**config.mk**
```make
export PLATFORM = asap7
export DESIGN_NAME = pipe_hazard_ctrl
export DESIGN_NICKNAME = d
export VERILOG_FILES = /design/src/rtl/pipe_hazard_ctrl.sv
export SDC_FILE = /design/constraint.sdc
export NUM_CORES = 1
export LEC_CHECK = 0
export ABC_CLOCK_PERIOD_IN_PS = 830
export BUFFER_PORTS_ARGS = -buffer_cell BUFx2_ASAP7_75t_R
export CAP_MARGIN = 30
export CORE_MARGIN = 1
export CORE_UTILIZATION = 40
export CORNER = WC
export CTS_CLUSTER_SIZE = 12
export DETAILED_ROUTE_END_ITERATION = 16
export PLACE_DENSITY = 0.63
export REMOVE_ABC_BUFFERS = 1
export SYNTH_ARGS = -nofsm -noshare
export SYNTH_HDL_FRONTEND = slang
export SYNTH_SLANG_ARGS = --single-unit
```
**constraint.sdc**
```tcl
# times in ps, capacitances in fF
create_clock -name clock -period 830 [get_ports clock]
set_input_delay 41.5 -clock clock [delete_from_list [all_inputs] [get_ports clock]]
set_output_delay 41.5 -clock clock [all_outputs]
set_load 2 [all_outputs]
```
**src/rtl/pipe_hazard_ctrl.sv**
```systemverilog
// Pipeline sequencing controller: load-use interlock, EX redirect, LSU back-pressure
// and trap entry with a multi-cycle drain, plus saturating stall/flush counters.
module pipe_hazard_ctrl #(
    parameter int TRAP_DRAIN = 2,
    parameter int PERF_W     = 32
) (
    input  logic              clock,
    input  logic              reset,
    input  logic              id_valid,
    input  logic [4:0]        id_rs1,
    input  logic [4:0]        id_rs2,
    input  logic              id_useRs1,
    input  logic              id_useRs2,
    input  logic              ex_valid,
    input  logic [4:0]        ex_rd,
    input  logic              ex_regWrEn,
    input  logic [1:0]        ex_resultSrc,
    input  logic              ex_redirect,
    input  logic              mem_busy,
    input  logic              exc_valid,
    output logic              if_stall,
    output logic              id_stall,
    output logic              ex_stall,
    output logic              id_flush,
    output logic              ex_flush,
    output logic              mem_flush,
    output logic [1:0]        pc_sel,
    output logic [1:0]        state,
    output logic [PERF_W-1:0] stall_cnt,
    output logic [PERF_W-1:0] flush_cnt
);

    // state | meaning
    // RUN   | normal issue; hazards resolved by priority
    // TRAP  | full-pipeline flush for TRAP_DRAIN cycles after exception
    typedef enum logic [1:0] {
        RUN  = 2'd0,
        TRAP = 2'd1
    } state_t;

    localparam logic [3:0] DRAIN_INIT = 4'(TRAP_DRAIN - 1);

    state_t     state_q, state_d;
    logic [3:0] drain_q, drain_d;
    logic       lu;
    logic       flush_event;

    assign lu = id_valid & ex_valid & ex_regWrEn & (ex_resultSrc == 2'b01) &
                (ex_rd != 5'd0) &
                ((id_useRs1 & (id_rs1 == ex_rd)) | (id_useRs2 & (id_rs2 == ex_rd)));

    always_comb begin
        state_d     = state_q;
        drain_d     = drain_q;
        if_stall    = 1'b0;
        id_stall    = 1'b0;
        ex_stall    = 1'b0;
        id_flush    = 1'b0;
        ex_flush    = 1'b0;
        mem_flush   = 1'b0;
        pc_sel      = 2'd0;
        flush_event = 1'b0;
        unique case (state_q)
            RUN: begin
                if (exc_valid) begin
                    pc_sel      = 2'd2;
                    id_flush    = 1'b1;
                    ex_flush    = 1'b1;
                    mem_flush   = 1'b1;
                    flush_event = 1'b1;
                    state_d     = TRAP;
                    drain_d     = DRAIN_INIT;
                end else if (mem_busy) begin
                    // Redirect and load-use stay pending; their inputs are held by the stall.
                    if_stall = 1'b1;
                    id_stall = 1'b1;
                    ex_stall = 1'b1;
                end else if (ex_redirect) begin
                    pc_sel      = 2'd1;
                    id_flush    = 1'b1;
                    ex_flush    = 1'b1;
                    flush_event = 1'b1;
                end else if (lu) begin
                    if_stall = 1'b1;
                    id_stall = 1'b1;
                    ex_flush = 1'b1;
                end
            end
            TRAP: begin
                id_flush  = 1'b1;
                ex_flush  = 1'b1;
                mem_flush = 1'b1;
                if (drain_q == 4'd0) begin
                    state_d = RUN;
                end else begin
                    drain_d = drain_q - 4'd1;
                end
            end
            default: begin
                state_d = RUN;
                drain_d = 4'd0;
            end
        endcase
        if (reset) begin
            if_stall    = 1'b0;
            id_stall    = 1'b0;
            ex_stall    = 1'b0;
            id_flush    = 1'b0;
            ex_flush    = 1'b0;
            mem_flush   = 1'b0;
            pc_sel      = 2'd0;
            flush_event = 1'b0;
        end
    end

    always_ff @(posedge clock or posedge reset) begin
        if (reset) begin
            state_q <= RUN;
            drain_q <= 4'd0;
        end else begin
            state_q <= state_d;
            drain_q <= drain_d;
        end
    end

    always_ff @(posedge clock or posedge reset) begin
        if (reset) begin
            stall_cnt <= '0;
            flush_cnt <= '0;
        end else begin
            if (if_stall && (stall_cnt != '1)) stall_cnt <= stall_cnt + 1'b1;
            if (flush_event && (flush_cnt != '1)) flush_cnt <= flush_cnt + 1'b1;
        end
    end

    assign state = state_q;

endmodule

```
# Yosys cells after proc, flatten, opt, wreduce, memory -nomap -nowiden
# Cells that the tools add are included.
# word_totals
register_bits	70
latchBits	0
ramBits	0
rom_bits	0
word_cells	67
memories	0
# classes
addsub	3
n_mul	0
div_mod_pow	0
magnitude_cmp	0
eq_ne	9
shifts	0
mux	36
n_bitwise	8
reduce_logical	7
# ops
cell	n
adder 32 x 1 -> 32 bit (second input constant)	2
inequality test 32 bit (second input constant)	2
2-to-1 mux 1 bit	24
equality test 5 bit	2
2-to-1 mux 2 bit	5
2-to-1 mux 4 bit	2
case mux 4 bit (2 select lines)	1
AND 1 bit	7
inequality test 2 bit (second input constant)	3
case mux 1 bit (2 select lines)	3
nonzero test 5 bit	1
equality test 2 x 1 -> 1 bit (second input constant)	2
logical NOT 4 bit	1
case mux 2 bit (2 select lines)	1
AND reduction 2 bit	2
subtractor 4 x 1 -> 4 bit (second input constant)	1
logical AND 1 bit	2
logical NOT 2 bit	1
OR 1 bit	1

# Depth between registers and ports, before layout
# Gate-level depths: netlist of run 1.
# logic_depth
word_depth	12
mapped_depth	8

# Worst setup path before layout of run 1
# OpenSTA, ideal clock, no wires.
# synth_timing
path_kind	input-to-reg
startpoint	input reset
endpoint	register flush_cnt[22]
setup_time_ps	34.3
t_arrival_ps	737.0
t_required_ps	795.7
setup_slack_ps	58.6
cell_stages	8
cell_sequence	INVx1 > NAND2x1 > AO21x1 > BUFx2 > OR5x1 > BUFx2 > OR4x1 > XNOR2x2
# synth_between
elab_chain_cells	2
# synth_rtl
element	line	text
from (decl)	8	input logic reset,
2-to-1 mux 1 bit	104	if (reset) begin
logical AND 1 bit	132	if (flush_event && (flush_cnt != '1)) flush_cnt <= flush_cnt + 1'b1;
to (signal assigned)	132	
to (decl)	30	output logic [PERF_W-1:0] flush_cnt
# Every way passes these cells.
# A chain may end at the register's enable or synchronous reset.

# Final worst setup path of run 1
# layout_timing
startpoint	register stall_cnt[1]
endpoint	register stall_cnt[4]
# layout_between
elab_chain_cells	2
# layout_rtl
element	line	text
from (decl)	29	output logic [PERF_W-1:0] stall_cnt,
from (signal assigned)	131	if (if_stall && (stall_cnt != '1)) stall_cnt <= stall_cnt + 1'b1;
branches (longest 2 deep; another with adder 32 x 1 -> 32 bit)	--	
# Several ways; the timed one is not identified.

==> results of run 1 <==
==> report_power, final <==
| part | leakage [nW] | switching (mW) | internal [mW] |
|---|---|---|---|
| combinational | 597 | 0.0191 | 0.0195 |
| sequential | 147 | 0.00747 | 0.0595 |
| clock | 30.9 | 0.0252 | 0.0304 |
| total | 774 | 0.0518 | 0.109 |
==> tightest hold or removal path: stages <==
cell and delay, ps:
BUFx2 19, BUFx2 30, AOI211x1 25
==> stage by stage <==
step / instances / power [mW] / hold WS, ps / setup WS (ps)
2_1_floorplan: 426 / 0.0964 / 44.1 / 39.6
5_1_grt: 630 / 0.169 / 1.00 / 126
3_3_place_gp: 613 / 0.107 / 79.5 / 158
3_5_place_dp: 613 / 0.108 / 80.4 / 149
6_report: 630 / 0.162 / 3.74 / 145
4_1_cts: 630 / 0.163 / 0.518 / 147
==> timing repair <==
action,4_1_cts,5_1_grt
resized for setup,0,0
endpoints found under the hold margin,8,0
hold buffers,2,0
endpoints found under the setup margin,0,0
==> worst paths after layout <==
| check | endpoint | startpoint | depth (start not counted) |
|---|---|---|---|
| min | drain_q[3] | exc_valid | 3 |
| max in group asynchronous | stall_cnt[21] | reset | 4 |
| max reg2reg | stall_cnt[4] | stall_cnt[1] | 7 |
| min in group asynchronous | flush_cnt[1] | reset | 3 |
| min reg2reg | flush_cnt[31] | flush_cnt[31] | 1 |
| max | stall_cnt[4] | stall_cnt[1] | 7 |
==> registers in the layout, summed over array words and instances (netlist names) <==
signal,flops
flush_cnt,32
stall_cnt,32
state,1
drain_q,4
==> area by class of cell <==
class,count,area share
Clock buffer,15,0.0256
Inverter,72,0.0454
Multi-Input combinational cell,215,0.368
Sequential cell,69,0.373
Tap cell,86,0.0358
Tie cell,70,0.0437
Timing Repair Buffer,103,0.108
==> placed cells by master, fill, tap and decap left out, drive strengths merged, types with 12 or more instances in the layout <==
cell / netlist / routed
BUF: 12 / 118
INV: 72 / 72
DFFASRHQN: 69 / 69
TIEHI: 1 / 69
XNOR2: 60 / 60
OR3: 39 / 39
OR4: 19 / 19
AND2: 15 / 15
OAI21: 12 / 12
OR2: 12 / 12
==> cell families after synthesis <==
| family | after synthesis |
|---|---|
| AOI/OAI and AO/OA | 31 |
| xor gates and xnor gates | 60 |
| buffers and inverters | 84 |
| DFF | 69 |
| other | 2 |
| and+or+nand+nor | 124 |
==> per-layer routing <==
layer,wire [µm],track usage,vias to the layer above
M7,0,0,-
M1,-,-,1437
M6,0,0,0
M2,392,0.147,2056
M5,49,0.0336,0
M4,108,0.0349,56
M3,486,0.129,188
==> qor.csv, run 1 <==
metric,value,unit
footprint of the multi-input gates,25.8,µm²
Avg WL per Cell,1.65,µm
"reg-to-reg slack, setup",145,ps
IO Pins,101,
CTS tree,built,
Final Max Slew Viols,0,
post-synthesis adder-cell area fraction,0,
Worst-Margin Slew,219,ps
RSZ-0062 raised after global routing,false,
P_leak,774,nW
worst skew pair latency,91,ps
WP buf/inv,1,
largest net degree at the start of global routing,43,
TNS Setup,0,ps
Max VDD drop,1.06,mV
Tot GR Track Use,0.0693,
top cell type's share of synthesized area,0.464,
CTS buffer count,9,
die height,13.9,µm
htree depth,3,
grt total ovfl,0,
post-synthesis average cell area,0.152,µm²
Routed WL,1040,µm
mapped cell area,56.4,µm²
cells after synthesis,370,
Seq. cell area,26.2,µm²
Clock transition at path regs,32,ps
clk root buf,BUFx4,
Compound-Gate Fraction of Synth Area,0.0616,
core area,137,µm²
slew margin rel.,0.316,
row count,43,
total of max-cap violations,0,
Critical Path AT,750,ps
synthesis warning total,1,
post-synthesis sequential area ratio,0.464,
XOR/XNOR Fraction of Synth Area,0.177,
placed cell area,68.1,µm²
dpl hpwl,807,µm
top_reg_cell synth,DFFASRHQNx1,
synth top area cells,"DFFASRHQNx1 46%, XNOR2x2 11%, XNOR2x1 7.1%",
1st-pass router iterations,3,
post-synthesis async set-or-reset flop share,1.00,
register bit total from synthesis,69,
hold crit path type,input pin to flip-flop,
DRT antenna net count,0,
DRC Markers,0,
crit end category,flip-flop,
Required @ worst endpoint,895,ps
crit-path max FO,22,
Hold Fails Final Rpt,0,
largest family of logic cells by synthesized area,simple AND/OR/NAND/NOR gates,
final worst path period need,685,ps
Iter 0 DRT Violations,90,
n_diodes,0,
gpl congestion,0.547,
top-count cell post-synth,INVx1,
IO Port Bufs,99,
initial cell density of the core,0.411,
CTS Sinks,69,
Max Root-Sink Buffers,2,
Die Wd,13.9,µm
vias in the first global route,3758,
cell family with most CP delay,simple AND/OR/NAND/NOR gates,
CP Class,flip-flop to flip-flop,
vias,3737,
Final Core Density,0.510,
post-synth cell types,32,
f_max,1460,MHz
Tcrit/Tclk final,0.825,
final non-filler cell area,70.1,µm²
final setup fails,0,
worst clock skew,6.21,ps
share of post-route cells with drive strength above 1,0.381,
post-CTS setup buffer count,0,
first-pass GRT wire length,1740,µm
simple-gate share of the synthesized area,0.220,
CP max stage delay,122,ps
vias per inst,5.93,
number of fillers in the final layout,738,
die area,192,µm²
Synth-to-Final Area Change,24.3,%
synth cell count leaders,"72 x INVx1, 69 x DFFASRHQNx1, 37 x XNOR2x2",
"Max stage delay cell, worst path",DFFASRHQNx1,
P per Cell Area,2310,nW/µm²
Yosys top cell by area,DFFASRHQNx1,
outcome,completed,
crit start category,flip-flop,
Nets,567,
crit path cell chain,"OR5x2, OR5x1, OR5x1, NAND3x1, BUFx5, OR5x2, XNOR2x1",
(Power assumes the default switching activity.)
==> run 2, diff against run 1 <==
- ABC_CLOCK_PERIOD_IN_PS: 830 -> 570
- PLACE_DENSITY: 0.63 -> 0.66
- clock period: 830 -> 570 ps (I/O delays scaled with it)
==> run 2 against run 1 <==
  * Clock skew rose by 1.2 ps
  * Sequential share of layout area is 0.74 points lower
  * Combinational power up 71%
  * First-iteration DRC count is 6.7% lower
  * Clock power grew 35%
  * Utilization up 1.0 points
  * Die area unchanged
  * Highest routed layer unchanged
==> qor.csv, run 2 (synthesis gave the netlist of run 1 again) <==
metric,value,unit,change
Critical Path AT,616,ps,-134 ps
P_leak,804,nW,+3.8%
CTS resizes,0,,unchanged
Avg WL per Cell,1.61,µm,-2.3%
footprint of the multi-input gates,25.8,µm²,unchanged
RSZ-0062 raised after global routing,false,,
routing usage on M3,0.131,,+0.00254
most used routing layer,M2,,
gpl congestion,0.549,,+0.42%
CTS Sinks,69,,unchanged
slew margin rel.,0.247,,-0.0693
WP buf/inv,1,,unchanged
Total Power,0.235,mW,+45%
grt total ovfl,0,,unchanged
cell family with most CP delay,simple AND/OR/NAND/NOR gates,,
largest registers,"flush_cnt (32), stall_cnt (32), drain_q (4)",,
CP Class,flip-flop to flip-flop,,
worst clock skew,7.45,ps,+1.24 ps
grt M4 use,0.0330,,-0.00185
largest net degree at the start of global routing,36,,-16%
Iter 0 DRT Violations,84,,-6.7%
first-pass GRT wire length,1740,µm,+0.23%
Required @ worst endpoint,629,ps,-266 ps
hold crit path type,input pin to flip-flop,,
IO Port Bufs,99,,unchanged
Routed WL,1050,µm,+1.2%
total of max-cap violations,0,,unchanged
placed cell area,69.6,µm²,+2.2%
n_diodes,0,,unchanged
crit start category,flip-flop,,
crit end category,flip-flop,,
outcome,completed,,
die area,192,µm²,unchanged
Tcrit/Tclk final,0.976,,+0.151
vias per inst,5.95,,+0.35%
Nets,588,,+3.7%
Final Max Slew Viols,0,,unchanged
Max Root-Sink Buffers,2,,unchanged
"Max stage delay cell, worst path",DFFASRHQNx1,,
Clock transition at path regs,36,ps,+4 ps
core area,137,µm²,unchanged
M2 usage,0.151,,+0.00339
Tot GR Track Use,0.0689,,-0.000405
initial cell density of the core,0.411,,unchanged
"commonest cells after routing, fill and taps aside","125 x BUFx2, 71 x INVx1, 69 x DFFASRHQNx1, 69 x TIEHIx1, 37 x XNOR2x2",,
vias in the first global route,3712,,-1.2%
Synth-to-Final Area Change,26.8,%,
f_max,1800,MHz,+23%
DRC Markers,0,,unchanged
final worst path period need,556,ps,-129 ps
Die Wd,13.9,µm,unchanged
1st-pass router iterations,4,,+1
CTS buffer count,9,,unchanged
Max VDD drop,1.65,mV,+56%
dpl hpwl,834,µm,+3.4%
crit-path max FO,30,,+36%
TNS Setup,0,ps,unchanged
vias,3881,,+3.9%
final setup fails,0,,unchanged
clk root buf,BUFx4,,
final non-filler cell area,71.5,µm²,+2.0%
WHS,25.3,ps,+21.6 ps
CP max stage delay,103,ps,-19 ps
Hold Fails Final Rpt,0,,unchanged
CTS tree,built,,
row count,43,,unchanged
number of fillers in the final layout,710,,-3.8%
Seq. cell area,26.2,µm²,unchanged
P per Cell Area,3290,nW/µm²,+42%
Worst-Margin Slew,241,ps,+22.2 ps
crit path cell chain,"OR5x2, OR5x1, OR5x1, NAND3x1, BUFx6f, OR5x2, XNOR2x1",,
share of post-route cells with drive strength above 1,0.405,,+0.0241
IO Pins,101,,unchanged
"commonest non-fill, non-tap cell in the layout",BUFx2,,
die height,13.9,µm,unchanged
DRT antenna net count,0,,unchanged
worst skew pair latency,91,ps,about the same
htree depth,3,,unchanged
-- run 2: cell count changes in the layout (fill, tap and decap cells not counted), sizes merged --
cell  previous run  this run
INV             72        75
BUF            118       137
-- run 2: worst register-to-register path: cells and delay by family (launching register included) --
kind | cells | stage delay, ps
and+or+nand+nor | 5 | 338
DFF | 1 | 103
buffers and inverters | 1 | 52
xor gates and xnor gates | 1 | 32
-- run 2: final timing paths --
kind	startpoint	depth (start not counted)	to	slack, ps
worst min-delay path	exc_valid	5	drain_q[1]	25
worst max-delay path	stall_cnt[3]	7	stall_cnt[4]	14
worst max register to register	stall_cnt[3]	7	stall_cnt[4]	14
min in group asynchronous	reset	3	drain_q[3]	33
max in group asynchronous	reset	3	flush_cnt[31]	470
worst min register to register	flush_cnt[31]	1	flush_cnt[31]	86
-- run 2: timing repair --
item | CTS | global route
endpoints found under the hold margin | 2 | 1
setup buffers | 0 | 0
hold buffers | 2 | 1
-- run 2: area by class of cell --
| cell class | instances | area share |
|---|---|---|
| Clock buffer | 13 | 0.0198 |
| Clock inverter | 3 | 0.00326 |
| Inverter | 72 | 0.0445 |
| Multi-Input combinational cell | 215 | 0.361 |
| Sequential cell | 69 | 0.366 |
| Tap cell | 86 | 0.0351 |
| Tie cell | 70 | 0.0428 |
| Timing Repair Buffer | 124 | 0.127 |
-- run 2: stage by stage --
stage	util	instances	setup WS, ps
floorplan	-	426	-207
global placement	0.507	633	31.1
detailed placement	0.507	633	23.6
CTS	0.520	651	16.1
global route	0.521	652	0.850
finish	0.521	652	13.7
-- run 2: power breakdown --
group	switching, mW	leakage [nW]	internal [mW]	total (mW)
logic	0.0339	630	0.0324	0.0669
clock network	0.0392	26.9	0.0359	0.0751
registers	0.00646	147	0.0866	0.0932
-- run 2: metal layers --
metal | wire length [µm] | part of all wire
M2 | 401 | 0.38
M3 | 501 | 0.48
M4 | 103 | 0.098
M5 | 44 | 0.042
M6 | 0 | 0
M7 | 0 | 0
